<file path="src/rtl/pair_match_ctrl.sv">
// Pair-matching game controller for a 4x4 card board.
// Reveals two picked cells, compares them, keeps score.
module pair_match_ctrl #(
    parameter int N_CELLS     = 16,
    parameter int VAL_W       = 4,
    parameter int HIDE_CYCLES = 50
) (
    input  logic                       clk,
    input  logic                       rst,
    input  logic                       select,
    input  logic [$clog2(N_CELLS)-1:0] cursor,
    input  logic [N_CELLS*VAL_W-1:0]   board,
    output logic [N_CELLS-1:0]         revealed,
    output logic [N_CELLS-1:0]         matched,
    output logic [7:0]                 attempts,
    output logic [3:0]                 pairs,
    output logic                       mismatch,
    output logic                       game_over
);

    localparam int CUR_W       = $clog2(N_CELLS);
    localparam int TMR_W       = $clog2(HIDE_CYCLES + 1);
    localparam int PAIRS_TOTAL = N_CELLS / 2;

    typedef enum logic [2:0] {
        PICK1,
        PICK2,
        COMPARE,
        SHOW,
        DONE
    } state_t;

    state_t             state_q;
    state_t             state_d;
    logic               select_q;
    logic [CUR_W-1:0]   first_q;
    logic [CUR_W-1:0]   first_d;
    logic [CUR_W-1:0]   second_q;
    logic [CUR_W-1:0]   second_d;
    logic [TMR_W-1:0]   timer_q;
    logic [TMR_W-1:0]   timer_d;
    logic [N_CELLS-1:0] revealed_d;
    logic [N_CELLS-1:0] matched_d;
    logic [7:0]         attempts_d;
    logic [3:0]         pairs_d;

    logic               sel_edge;
    logic               in_range;
    logic               pick_ok;
    logic [VAL_W-1:0]   val_a;
    logic [VAL_W-1:0]   val_b;

    // A full-width cursor can only address real cells on a power-of-two board.
    if (N_CELLS == (2 ** CUR_W)) begin : g_full
        assign in_range = 1'b1;
    end else begin : g_part
        assign in_range = (32'(cursor) < 32'(N_CELLS));
    end

    assign sel_edge = select & ~select_q;
    assign pick_ok  = sel_edge & in_range
                    & ~revealed[cursor] & ~matched[cursor];

    assign val_a = board[VAL_W*first_q +: VAL_W];
    assign val_b = board[VAL_W*second_q +: VAL_W];

    assign mismatch  = (state_q == SHOW);
    assign game_over = (state_q == DONE);

    // Next-state and datapath updates for the pick/compare/show flow.
    always_comb begin
        state_d    = state_q;
        first_d    = first_q;
        second_d   = second_q;
        timer_d    = timer_q;
        revealed_d = revealed;
        matched_d  = matched;
        attempts_d = attempts;
        pairs_d    = pairs;
        unique case (state_q)
            PICK1: begin
                if (pick_ok) begin
                    revealed_d[cursor] = 1'b1;
                    first_d            = cursor;
                    state_d            = PICK2;
                end
            end
            PICK2: begin
                if (pick_ok) begin
                    revealed_d[cursor] = 1'b1;
                    second_d           = cursor;
                    state_d            = COMPARE;
                end
            end
            COMPARE: begin
                if (attempts != 8'hFF) begin
                    attempts_d = attempts + 8'd1;
                end
                if (val_a == val_b) begin
                    matched_d[first_q]  = 1'b1;
                    matched_d[second_q] = 1'b1;
                    pairs_d             = pairs + 4'd1;
                    if (pairs_d == 4'(PAIRS_TOTAL)) begin
                        state_d = DONE;
                    end else begin
                        state_d = PICK1;
                    end
                end else begin
                    timer_d = TMR_W'(HIDE_CYCLES - 1);
                    state_d = SHOW;
                end
            end
            SHOW: begin
                if (timer_q == '0) begin
                    revealed_d[first_q]  = 1'b0;
                    revealed_d[second_q] = 1'b0;
                    state_d              = PICK1;
                end else begin
                    timer_d = timer_q - 1'b1;
                end
            end
            DONE: begin
                state_d = DONE;
            end
            default: begin
                state_d = PICK1;
            end
        endcase
    end

    // FSM state register.
    always_ff @(posedge clk) begin
        if (rst) begin
            state_q <= PICK1;
        end else begin
            state_q <= state_d;
        end
    end

    // Score, masks, latched picks, timer and select history.
    always_ff @(posedge clk) begin
        if (rst) begin
            select_q <= 1'b0;
            first_q  <= '0;
            second_q <= '0;
            timer_q  <= '0;
            revealed <= '0;
            matched  <= '0;
            attempts <= '0;
            pairs    <= '0;
        end else begin
            select_q <= select;
            first_q  <= first_d;
            second_q <= second_d;
            timer_q  <= timer_d;
            revealed <= revealed_d;
            matched  <= matched_d;
            attempts <= attempts_d;
            pairs    <= pairs_d;
        end
    end

endmodule

</file>
<file path="config.mk">
export PLATFORM = asap7
export DESIGN_NAME = pair_match_ctrl
export DESIGN_NICKNAME = d
export VERILOG_FILES = /design/src/rtl/pair_match_ctrl.sv
export SDC_FILE = /design/constraint.sdc
export NUM_CORES = 1
export LEC_CHECK = 0
export BUFFER_PORTS_ARGS = -buffer_cell BUFx2_ASAP7_75t_R
export CELL_PAD_IN_SITES_DETAIL_PLACEMENT = 1
export CELL_PAD_IN_SITES_GLOBAL_PLACEMENT = 1
export CORE_MARGIN = 1
export CORE_UTILIZATION = 43
export CORNER = TC
export CTS_CLUSTER_SIZE = 28
export DETAILED_ROUTE_END_ITERATION = 10
export PLACE_DENSITY_LB_ADDON = 0.1
export SETUP_SLACK_MARGIN = 15.0
export SLEW_MARGIN = 20
export SYNTH_ARGS = -nofsm -noshare
export SYNTH_HDL_FRONTEND = slang
export SYNTH_SLANG_ARGS = --single-unit
export TNS_END_PERCENT = 10
</file>
<file path="constraint.sdc">
# times in ps, capacitances in fF
create_clock -name clk -period 440 [get_ports clk]
set_clock_uncertainty 20 [all_clocks]
set_input_delay 66 -clock clk [delete_from_list [all_inputs] [get_ports clk]]
set_output_delay 66 -clock clk [all_outputs]
set_load 10 [all_outputs]
</file>
After elaboration in Yosys (flattened, before gate mapping)
Index checks and enable logic that the tools add are counted.

Add/subtract/negate cells: 3. Multiply operators: 0. Div/mod/pow operators: 0. $lt $le $gt $ge: 6. Equal/unequal tests: 13. Shifts and indexed selects: 2. Mux-type cells: 22. Bitwise operators: 13. Reduce and logical (&&, ||, !) cells: 15.

Operator list (number): $shiftx 64x7->4 (2); $or 16x16->16 (3); $and 16x16->16 (2); $mux 16 (2); $not 16->16 (2); $pmux 16 s2 (1); $lt 4x5->1 const B (3); $mux 3 (5); $pmux 3 s5 (1); $demux 1 s4 (3); $ge 4x1->1 const B (3); $mux 6 (2); $pmux 6 s2 (1); $reduce_and 3->1 (3); $add 8x1->8 const B (1); $bmux 1 s4 (2); $ne 2x2->1 const B (4); $ne 8x8->1 const B (1); $reduce_and 2->1 (4); $eq 3x2->1 const B (2); $logic_not 6->1 (1); $sub 6x1->6 const B (1); $mux 1 (5); $add 4x1->4 const B (1); 11 further kinds (19).

Bits in registers: 62. Latch bits: 0. Bits in writable memories: 0. Bits in read-only memories: 0. Input bits: 71. Output and inout bits: 46. Logic and storage cells: 83. Memories: 0.

Logic depth before layout (Yosys ltp)
Gate-level depths: netlist (run 1).

Depth after elaboration: 9. Mapped depth: 11. Mapped depth without buffers: 8.

Worst setup path after synthesis (run 1)
Ideal clock, no wire load.

Path type: register to register. Start point: reg revealed[8]. End point: reg revealed[12]. Library setup time: 18.1 ps. Arrival: 373.2 ps. Required time: 401.9 ps. Path slack: 28.6 ps. Stages on the path, launching flop included: 10. Path buffers: 1. Clock period less this slack: 411.4 ps. Cells stage by stage: DFFHQNx1 -> INVx1 -> OR3x1 -> OA211x2 -> OA211x2 -> OR5x1 -> BUFx3 -> OR3x1 -> AO221x1 -> INVx1.

Cells in the longest elaborated chain, start to end: 7.

Ends and longest elaborated chain: from (decl) (RTL line 13) `output logic [N_CELLS-1:0] revealed,`; from (signal assigned) (RTL line 156) `revealed <= revealed_d;`; $bmux 1 s4 (RTL line 62) `& ~revealed[cursor] & ~matched[cursor];`; $mux 1 (implied by the code) (RTL line 62); $not 1->1 (RTL line 62); $and 1x1->1 (2 in series) (RTL line 62); $ne 2x1->1 (no source line); $reduce_and 3->1 (no source line).

No other way between the ends. The select of a mux whose other input is x is not followed. A chain may end at the register's enable or synchronous reset.

Worst setup path after layout (run 1)
Start point: reg first_q[1]. End point: reg state_q[2].

Cells in the longest elaborated chain, start to end: 4.

Ends and longest elaborated chain: from (decl) (RTL line 36) `logic [CUR_W-1:0] first_q;`; from (signal assigned) (RTL line 153) `first_q <= first_d;`; $shiftx 64x7->4 (RTL line 64) `assign val_a = board[VAL_W*first_q +: VAL_W];`; $eq 4x4->1 (RTL line 99) `if (val_a == val_b) begin`; $mux 3 (RTL line 99); $pmux 3 s5 (RTL line 80) `unique case (state_q)`; to (signal assigned) (RTL line 136) `state_q <= state_d;`; to (decl) (RTL line 33) `state_t state_q;`.

No other way between the ends.

==> impl_metrics.tcl, run 1 <==
set metrics [dict create \
    fin_tns_setup_ps 0 \
    cts_max_path_buffers 2 \
    dieWidth_um 14.75 \
    synthCells 628 \
    ys_async_sr_fraction_pct 0 \
    std_cell_rows 46 \
    synth_top_area_share_pct 25.87 \
    die_y_um 14.75 \
    status "finished clean" \
    rsz0062_at_grt "yes" \
    clock_latency_ps 65 \
    overflow 0 \
    ys_seq_elements 62 \
    clock-root-buffer "BUFx4" \
    drc 0 \
    dr_total_vias 6185 \
    cts_tree "built" \
    p_sw_w 0.0001514 \
    setup_violations 0 \
    synth.most_common_cell "INVx1" \
    drt_first_pass_iters 4 \
    synth_nets 699 \
    critPathMaxFanout 48 \
    drtIter0Drc 167 \
    slew_viol_final 0 \
    powerDensity_mw_per_mm2 5704 \
    crit_path_start_kind "flip-flop" \
    seq_area_um2 18.12 \
    core_um2 157.6 \
    power_w 0.0004634 \
    syn_area_per_cell_um2 0.1113 \
    worstSetupPathType "reg -> reg" \
    placed_cells 812 \
    clkTransAtPathRegs_ps 24 \
    antennaDiodeCount 0 \
    dieArea_um2 217.5 \
    drv_cap 0 \
    synth_common_cells "INVx1 (113), NAND2x1 (102), OA211x2 (88), DFFHQNx1 (62), OR3x1 (34)" \
    min_path_type "in -> reg" \
    multi_input_area_um2 42.60 \
    holdWs_ps 17.82 \
    cts_buffers 9 \
    cts.sinks 62 \
    synth.yosys.seq_area_share_pct 25.87 \
    drive_above_1_share_pct 42.22 \
    synth_area_um2 69.90 \
    fill_cells 1224 \
    synth_area_leader_cell "DFFHQNx1" \
    rr_worst_depth 9 \
    viasPerCell 7.443 \
    p_comb_share_pct 33.2 \
    required_ps 467 \
    fin_crit_ps 425.2 \
    nets 805 \
    ys_top_cells_by_area "DFFHQNx1 (26%), OA211x2 (15%), NAND2x1 (13%)" \
    area_delta_synth_final_pct 16.23 \
    hold_path_depth 3 \
    max_slew.worst_pin.slew_ps 154.6 \
    hold_viol 0 \
    finalNonFillerCells 831 \
    end_kind "flip-flop" \
    wl_per_cell_um 2.268 \
    synth.yosys.warnings 1 \
    relSlewSlack_pct 51.70 \
    start_util_pct 44.35 \
    grt_start_max_net_pins 49 \
    hpwlAfterDp_um 1448 \
    ir_worst_vdd_mv 1.297 \
    wl_um 1885 \
    leakage_nw 74.94 \
    htree_levels 3 \
    finalCritPeriodShare_pct 96.64 \
    port-buffer-count 116 \
    pwr-share-seq_pct 38.2 \
    pin_count 117 \
    grt_pass1_vias 6004 \
    p_sw_share_pct 32.66 \
    fmax_ghz 2.352 \
    grt_pass1_wl_um 2955 \
    worst_ep_arrival_time_ps 452 \
    clockPowerShare_pct 28.6 \
    p_int_w 0.0003120 \
    routabilityCongestion 0.5669 \
    ant_nets 0 \
    ys.flop_type "DFFHQNx1" \
    yosysUniqueCellTypes 34 \
    grt_use_total_pct 10.73 \
]
## flip-flops by register name, indices dropped and copies added, names as in the netlist
name      cells
matched      16
revealed     16
attempts      8
timer_q       6
first_q       4
pairs         4
second_q      4
state_q       3
select_q      1
## path summary, 6_finish.rpt
| kind | endpoint | from | slack (ps) |
|---|---|---|---|
| setup reg to reg | state_q[2]$_SDFFE_PP0P_ | first_q[1]$_SDFFE_PP0P_ | 15 |
| setup / recovery | state_q[2]$_SDFFE_PP0P_ | first_q[1]$_SDFFE_PP0P_ | 15 |
| hold / removal | select_q$_SDFF_PP0_ | select | 18 |
| hold reg to reg | matched[10]$_SDFFE_PP0P_ | matched[10]$_SDFFE_PP0P_ | 32 |
## metal layers
metal  vias to the layer above  wire (um)  track usage, %
M7                           -          0               0
M6                           0          0               0
M5                           0         88           3.475
M4                          96        160           3.113
M3                         350        905           21.43
M2                        3337        731           24.07
M1                        2402          -               -
## through the flow
stage / utilization, % / cell area, um2 / setup slack (ps)
after floorplan: - / 69.90 / 28.62
after global placement: 50.21 / 79.14 / 14.03
after detailed placement: 50.21 / 79.14 / 7.859
after CTS: 51.42 / 81.05 / 21.24
after global routing: 51.54 / 81.24 / 11.73
final: 51.54 / 81.24 / 14.78
## repair_timing
item	CTS	global route
hold buffers	1	0
setup buffers	0	2
resized for setup	2	1
setup endpoints to repair	4	4
pin swaps	0	1
endpoints found under the hold margin	1	0
## layout by cell type (no fill, tap or decap), drive strengths merged, types with 6 or more instances in the layout
| master | count |
|---|---|
| AO221 | 10 |
| OA211 | 88 |
| OA33 | 9 |
| AOI21 | 6 |
| NAND2 | 102 |
| BUF | 153 |
| AO21 | 9 |
| OR3 | 34 |
| OR4 | 13 |
| AND2 | 15 |
| AO32 | 15 |
| INV | 118 |
| OAI22 | 9 |
| AND3 | 20 |
| OAI21 | 10 |
| NOR2 | 21 |
| DFFHQN | 62 |
| OA21 | 20 |
## cell type report
cell class              instances  area share (%)
clock buffers                  13           1.866
repair buffers                140           13.48
inverters                     115           6.246
well taps                      92           3.302
multi-input cells             406           52.44
clock inverters                 3          0.3589
flip-flops and latches         62           22.31
## critical path, cell delays in order, from the launching register on
cell,delay (ps)
DFFHQNx2,67
BUFx10,36
NAND2x1,26
OA211x2,30
OA33x2,26
AND3x1,25
XOR2x2,29
OR4x2,60
OR5x1,55
OAI21x1,11
## logic make-up after synthesis
kind of cell	after synthesis	synth area share [%]
buffers and inverters	160	13.20
xor gates and xnor gates	5	1.147
AOI/OAI and AO/OA	181	30.83
and+or+nand+nor	220	28.95
DFF	62	25.87
## power groups by stage
stage               clock network, W  logic, W  registers, W
floorplan                          0  0.000127      0.000182
global placement                   0  0.000149      0.000184
detailed placement                 0  0.000150      0.000184
CTS                         0.000133  0.000151      0.000177
global route                0.000140  0.000160      0.000177
finish                      0.000132  0.000154      0.000177
No activity file was read; power rests on OpenSTA's default activity.
==> run 2: changes to the inputs <==
--- a/config.mk
+++ b/config.mk
@@ -14,6 +14,7 @@
 export CTS_CLUSTER_SIZE = 28
 export DETAILED_ROUTE_END_ITERATION = 10
 export PLACE_DENSITY_LB_ADDON = 0.1
+export RECOVER_POWER = 50
 export SETUP_SLACK_MARGIN = 15.0
 export SLEW_MARGIN = 20
 export SYNTH_ARGS = -nofsm -noshare
==> run 2 against run 1 <==
Effect of this change:
- setup slack about the same
- cell area about the same
- first-iteration DRC count is the same
- wire length did not move
- sequential share of layout area barely moved
- global-route usage is the same
- combinational power is essentially flat
- flip-flop and latch count did not move
- via count is essentially flat
- power barely moved
- fmax about the same
- core utilization about the same
==> impl_metrics.tcl, run 2 (synthesis results as in run 1) <==
set metrics [dict create \
    drt_first_pass_iters 4 \
    fmax_ghz 2.351 \
    fill_cells 1224 \
    required_ps 467 \
    grt_pass1_vias 6004 \
    postLayoutCoreUtil_pct 51.53 \
    drive_above_1_share_pct 42.22 \
    final_common_cell "BUFx2" \
    grt_start_max_net_pins 49 \
    antennaDiodeCount 0 \
    dr_total_vias 6189 \
    pin_count 117 \
    overflow 0 \
    worstPathCellList "BUFx10 > NAND2x1 > OA211x2 > OA33x2 > AND3x1 > XOR2x2 > OR4x2 > OR5x1 > OAI21x1" \
    crit_buf_inv 1 \
    status "finished clean" \
    drtIter0Drc 167 \
    dieArea_um2 217.5 \
    clock-root-buffer "BUFx4" \
    fin_crit_ps 425.3 \
    start_util_pct 44.35 \
    crit_family "simple AND/OR/NAND/NOR gates" \
    holdWs_ps 17.87 \
    reg.largest.list "matched (16), revealed (16), attempts (8)" \
    clkTransAtPathRegs_ps 24 \
    wl_um 1885 \
    worst_ep_arrival_time_ps 452 \
    slowest_delay_ps 67 \
    critPathMaxFanout 48 \
    end_kind "flip-flop" \
    drc 0 \
    rsz0062_at_grt "yes" \
    leakage_nw 74.86 \
    max_slew.worst_pin.slew_ps 158.5 \
    final_cell_mix "BUFx2 (120), INVx1 (113), NAND2x1 (102)" \
    std_cell_rows 46 \
    ant_nets 0 \
    grt_pass1_wl_um 2955 \
    cts_buffers 9 \
    hpwlAfterDp_um 1448 \
    setup_violations 0 \
    clock_latency_ps 65 \
    area_delta_synth_final_pct 16.19 \
    core_um2 157.6 \
    worstSetupPathType "reg -> reg" \
    relSlewSlack_pct 50.46 \
    drv_cap 0 \
    finalCritPeriodShare_pct 96.65 \
    routabilityCongestion 0.5669 \
    slew_viol_final 0 \
    htree_levels 3 \
    port-buffer-count 116 \
    cts.sinks 62 \
    ir_worst_vdd_mv 1.297 \
    fin_tns_setup_ps 0 \
    cts_tree "built" \
    cts_max_path_buffers 2 \
    viasPerCell 7.448 \
    slowest_stage "DFFHQNx2" \
    min_path_type "in -> reg" \
    powerDensity_mw_per_mm2 5704 \
    dieWidth_um 14.75 \
    grt_use_total_pct 10.73 \
    nets 805 \
    hold_viol 0 \
    wl_per_cell_um 2.268 \
    preCtsSetupSlack_ps 7.859 \
    crit_path_start_kind "flip-flop" \
    die_y_um 14.75 \
    fin_ws_ps 14.74 \
]
==> run 2: changes by cell type in the layout (fill, tap and decap cells not counted) <==
| cell | before | now |
|---|---|---|
| BUFx3 | 18 | 16 |
| BUFx2 | 118 | 120 |
==> run 2: report_power, final <==
part           internal, W  total [W]  switching [W]
logic            0.0000738   0.000154      0.0000800
clock network    0.0000658   0.000132      0.0000665
registers         0.000172   0.000177     0.00000487
total             0.000312   0.000463       0.000151
==> run 2: metal layers <==
metal / GRT usage, % / wire (um) / share of wire [%]
M5: 3.475 / 88 / 4.7
M6: 0 / 0 / 0
M7: 0 / 0 / 0
M2: 24.07 / 732 / 39
M4: 3.113 / 159 / 8.4
M3: 21.43 / 904 / 48
==> run 2: worst min-delay path, cell delays in order <==
cell,delay (ps)
BUFx2,15
BUFx2,18
AND2x2,19
==> run 2: final timing paths <==
check,from,end,slack [ps],cells past startpoint
min,select,select_q$_SDFF_PP0_,18,3
min reg2reg,matched[10]$_SDFFE_PP0P_,matched[10]$_SDFFE_PP0P_,32,1
max reg2reg,first_q[1]$_SDFFE_PP0P_,state_q[2]$_SDFFE_PP0P_,15,9
max,first_q[1]$_SDFFE_PP0P_,state_q[2]$_SDFFE_PP0P_,15,9
==> run 2: metrics by stage <==
| step | instances | instance area (um2) | total power [W] |
|---|---|---|---|
| after floorplan | 628 | 69.90 | 0.0003082 |
| after global placement | 812 | 79.14 | 0.0003332 |
| after detailed placement | 812 | 79.14 | 0.0003341 |
| after CTS | 829 | 81.05 | 0.0004614 |
| after global routing | 831 | 81.21 | 0.0004780 |
| final | 831 | 81.21 | 0.0004632 |
==> run 2: timing repair <==
item / 4_1_cts / 5_1_grt
setup buffers: 0 / 2
resized for setup: 2 / 1
gates cloned: 0 / 0
pin swaps: 0 / 1
hold endpoints to repair: 1 / 0
endpoints found under the setup margin: 4 / 4
hold buffers: 1 / 0
==> run 2: cell type report <==
type | instances | area (um2) | share of cell area (%)
tap | 92 | 2.683 | 3.303
inverter | 115 | 5.074 | 6.248
sequential | 62 | 18.12 | 22.32
clock buffer | 13 | 1.516 | 1.867
clock inverter | 3 | 0.2916 | 0.3591
multi-input combinational | 406 | 42.60 | 52.46
timing repair buffer | 140 | 10.92 | 13.45
==> run 3: changes to the inputs <==
--- a/config.mk
+++ b/config.mk
@@ -13,7 +13,7 @@
 export CORNER = TC
 export CTS_CLUSTER_SIZE = 28
 export DETAILED_ROUTE_END_ITERATION = 10
-export PLACE_DENSITY_LB_ADDON = 0.1
+export PLACE_DENSITY_LB_ADDON = 0.15
 export RECOVER_POWER = 50
 export SETUP_SLACK_MARGIN = 15.0
 export SLEW_MARGIN = 20
==> run 3 against run 2 <==
Effect of this change:
- the flow now finishes with violations (negative setup slack)
- fmax decreased by 4.3%
- via count increased by 1.1%
- flip-flop and latch count unchanged
- clock power increased by 11%
- sequential share of layout area about the same
- non-clock buffer count decreased by 2
- global-route usage about the same
- critical path depth unchanged
- wire length increased by 2.2%
- cell area about the same
- combinational power about the same
- core utilization about the same
==> impl_metrics.tcl, run 3 (synthesis results as in run 1) <==
set metrics [dict create \
    clockPowerShare_pct 30.8 \
    die_y_um 14.75 \
    r2r_setup_slack_ps -4 \
    drtIter0Drc 213 \
    worst_ep_arrival_time_ps 471 \
    leakage_nw 74.79 \
    r2r_end "state_q[2]$_SDFFE_PP0P_" \
    status "finished with violations" \
    dr_total_vias 6258 \
    fmax_ghz 2.250 \
    relSlewSlack_pct 50.51 \
    ant_nets 0 \
    hpwlAfterDp_um 1479 \
    worstPathCellList "BUFx10 > NAND2x1 > OA211x2 > OA33x2 > AND3x1 > XOR2x2 > OR4x2 > OR5x1 > OAI21x1" \
    power_w 0.0004752 \
    pin_count 117 \
    crit-reg2reg-launch "second_q[1]$_SDFFE_PP0P_" \
    routabilityCongestion 0.5837 \
    startpoint "second_q[1]$_SDFFE_PP0P_" \
    cts_tree "built" \
    hold_viol 0 \
    std_cell_rows 46 \
    postLayoutCoreUtil_pct 51.52 \
    area_delta_synth_final_pct 16.17 \
    min_path_type "in -> reg" \
    p_comb_share_pct 31.8 \
    overflow 0 \
    path_depth 9 \
    ir_worst_vdd_mv 1.814 \
    drv_cap 0 \
    drc 0 \
    drive_above_1_share_pct 41.93 \
    worstSetupPathType "reg -> reg" \
    powerDensity_mw_per_mm2 5853 \
    worstSetupEndpoint "state_q[2]$_SDFFE_PP0P_" \
    pwr-share-seq_pct 37.5 \
    crit_path_start_kind "flip-flop" \
    nets 803 \
    finalNonFillerCells 829 \
    rsz0062_at_grt "no" \
    grt_pass1_vias 6056 \
    antennaDiodeCount 0 \
    viasPerCell 7.549 \
    dieArea_um2 217.5 \
    crit_buf_inv 1 \
    crit_family "simple AND/OR/NAND/NOR gates" \
    clock_latency_ps 63 \
    start_util_pct 44.35 \
    port-buffer-count 116 \
    required_ps 467 \
    postCtsSetupRepairBufs 0 \
    slowest_stage "DFFHQNx2" \
    rr_worst_depth 9 \
    critPathMaxFanout 50 \
    fin_crit_ps 444.5 \
    finalCritPeriodShare_pct 101.0 \
    cts.sinks 62 \
    cts_buffers 9 \
    preCtsSetupSlack_ps 6.038 \
    grt_pass1_wl_um 2951 \
    p_sw_share_pct 31.83 \
    final_common_cell "BUFx2" \
    clkTransAtPathRegs_ps 22 \
    htree_levels 3 \
    holdWs_ps 20.78 \
    clock-root-buffer "BUFx4" \
    end_kind "flip-flop" \
    placed_cells 812 \
    setup_violations 1 \
    p_int_w 0.0003239 \
    reg.largest.list "matched (16), revealed (16), attempts (8)" \
    fin_ws_ps -4.476 \
    drt_first_pass_iters 4 \
    grt_use_total_pct 10.74 \
    slew_viol_final 0 \
    slowest_delay_ps 67 \
    violations "negative setup slack" \
    core_um2 157.6 \
    dieWidth_um 14.75 \
    wl_per_cell_um 2.324 \
    final_cell_mix "BUFx2 (118), INVx1 (113), NAND2x1 (102)" \
    grt_start_max_net_pins 53 \
    p_sw_w 0.0001513 \
    max_slew.worst_pin.slew_ps 158.4 \
    wl_um 1927 \
    min-delay-start "select" \
    cts_max_path_buffers 2 \
]
## run 3: cell count changes in the layout (fill, tap and decap cells not counted), sizes merged
cell	change
BUF	-2
## run 3: per-layer routing
metal / wire, um / vias up / GRT usage (%)
M1: - / 2398 / -
M2: 718 / 3376 / 22.97
M3: 956 / 389 / 22.67
M4: 175 / 95 / 3.168
M5: 77 / 0 / 3.069
M6: 0 / 0 / 0
M7: 0 / - / 0
## run 3: layout make-up
type,count,area (um2)
inverter,115,5.059
clock inverter,3,0.2479
sequential,62,18.11
timing repair buffer,138,10.70
fill,1216,76.41
multi-input combinational,406,42.60
clock buffer,13,1.793
tap,92,2.683
## run 3: power groups by stage
stage / sequential (W) / clock, W / combinational (W)
final: 0.000178 / 0.000146 / 0.000151
after global routing: 0.000178 / 0.000153 / 0.000157
after CTS: 0.000178 / 0.000147 / 0.000149
after detailed placement: 0.000185 / 0 / 0.000148
after global placement: 0.000185 / 0 / 0.000146
after floorplan: 0.000182 / 0 / 0.000127
## run 3: worst register-to-register path, stage delays in order, from the launching register on
cell and delay, ps:
DFFHQNx2 67, BUFx10 34, NAND2x1 61, OA211x2 33, OA33x2 27, AND3x1 26, XOR2x2 29, OR4x2 64
OR5x1 59, OAI21x1 10
## run 3: how the worst min path moves through the flow
stage / cells past startpoint / endpoint / slack (ps)
2_1_floorplan: 1 / matched[6]$_SDFFE_PP0P_ / 31
4_1_cts: 2 / select_q$_SDFF_PP0_ / 3
6_report: 3 / select_q$_SDFF_PP0_ / 21
5_1_grt: 3 / select_q$_SDFF_PP0_ / 17
3_3_place_gp: 1 / matched[10]$_SDFFE_PP0P_ / 32
3_5_place_dp: 1 / matched[6]$_SDFFE_PP0P_ / 32
## run 3: metrics by stage
stage	instance area, um2	setup TNS (ps)
2_1_floorplan	69.90	0
3_3_place_gp	79.02	0
3_5_place_dp	79.02	0
4_1_cts	81.08	0
5_1_grt	81.20	0
6_report	81.20	-4.476
## run 3: what timing repair did
item,CTS,global route
gates resized for setup,1,2
hold buffers,0,1
pin swaps,0,1
setup endpoints to repair,1,2
gates cloned,0,0
endpoints found under the hold margin,0,1
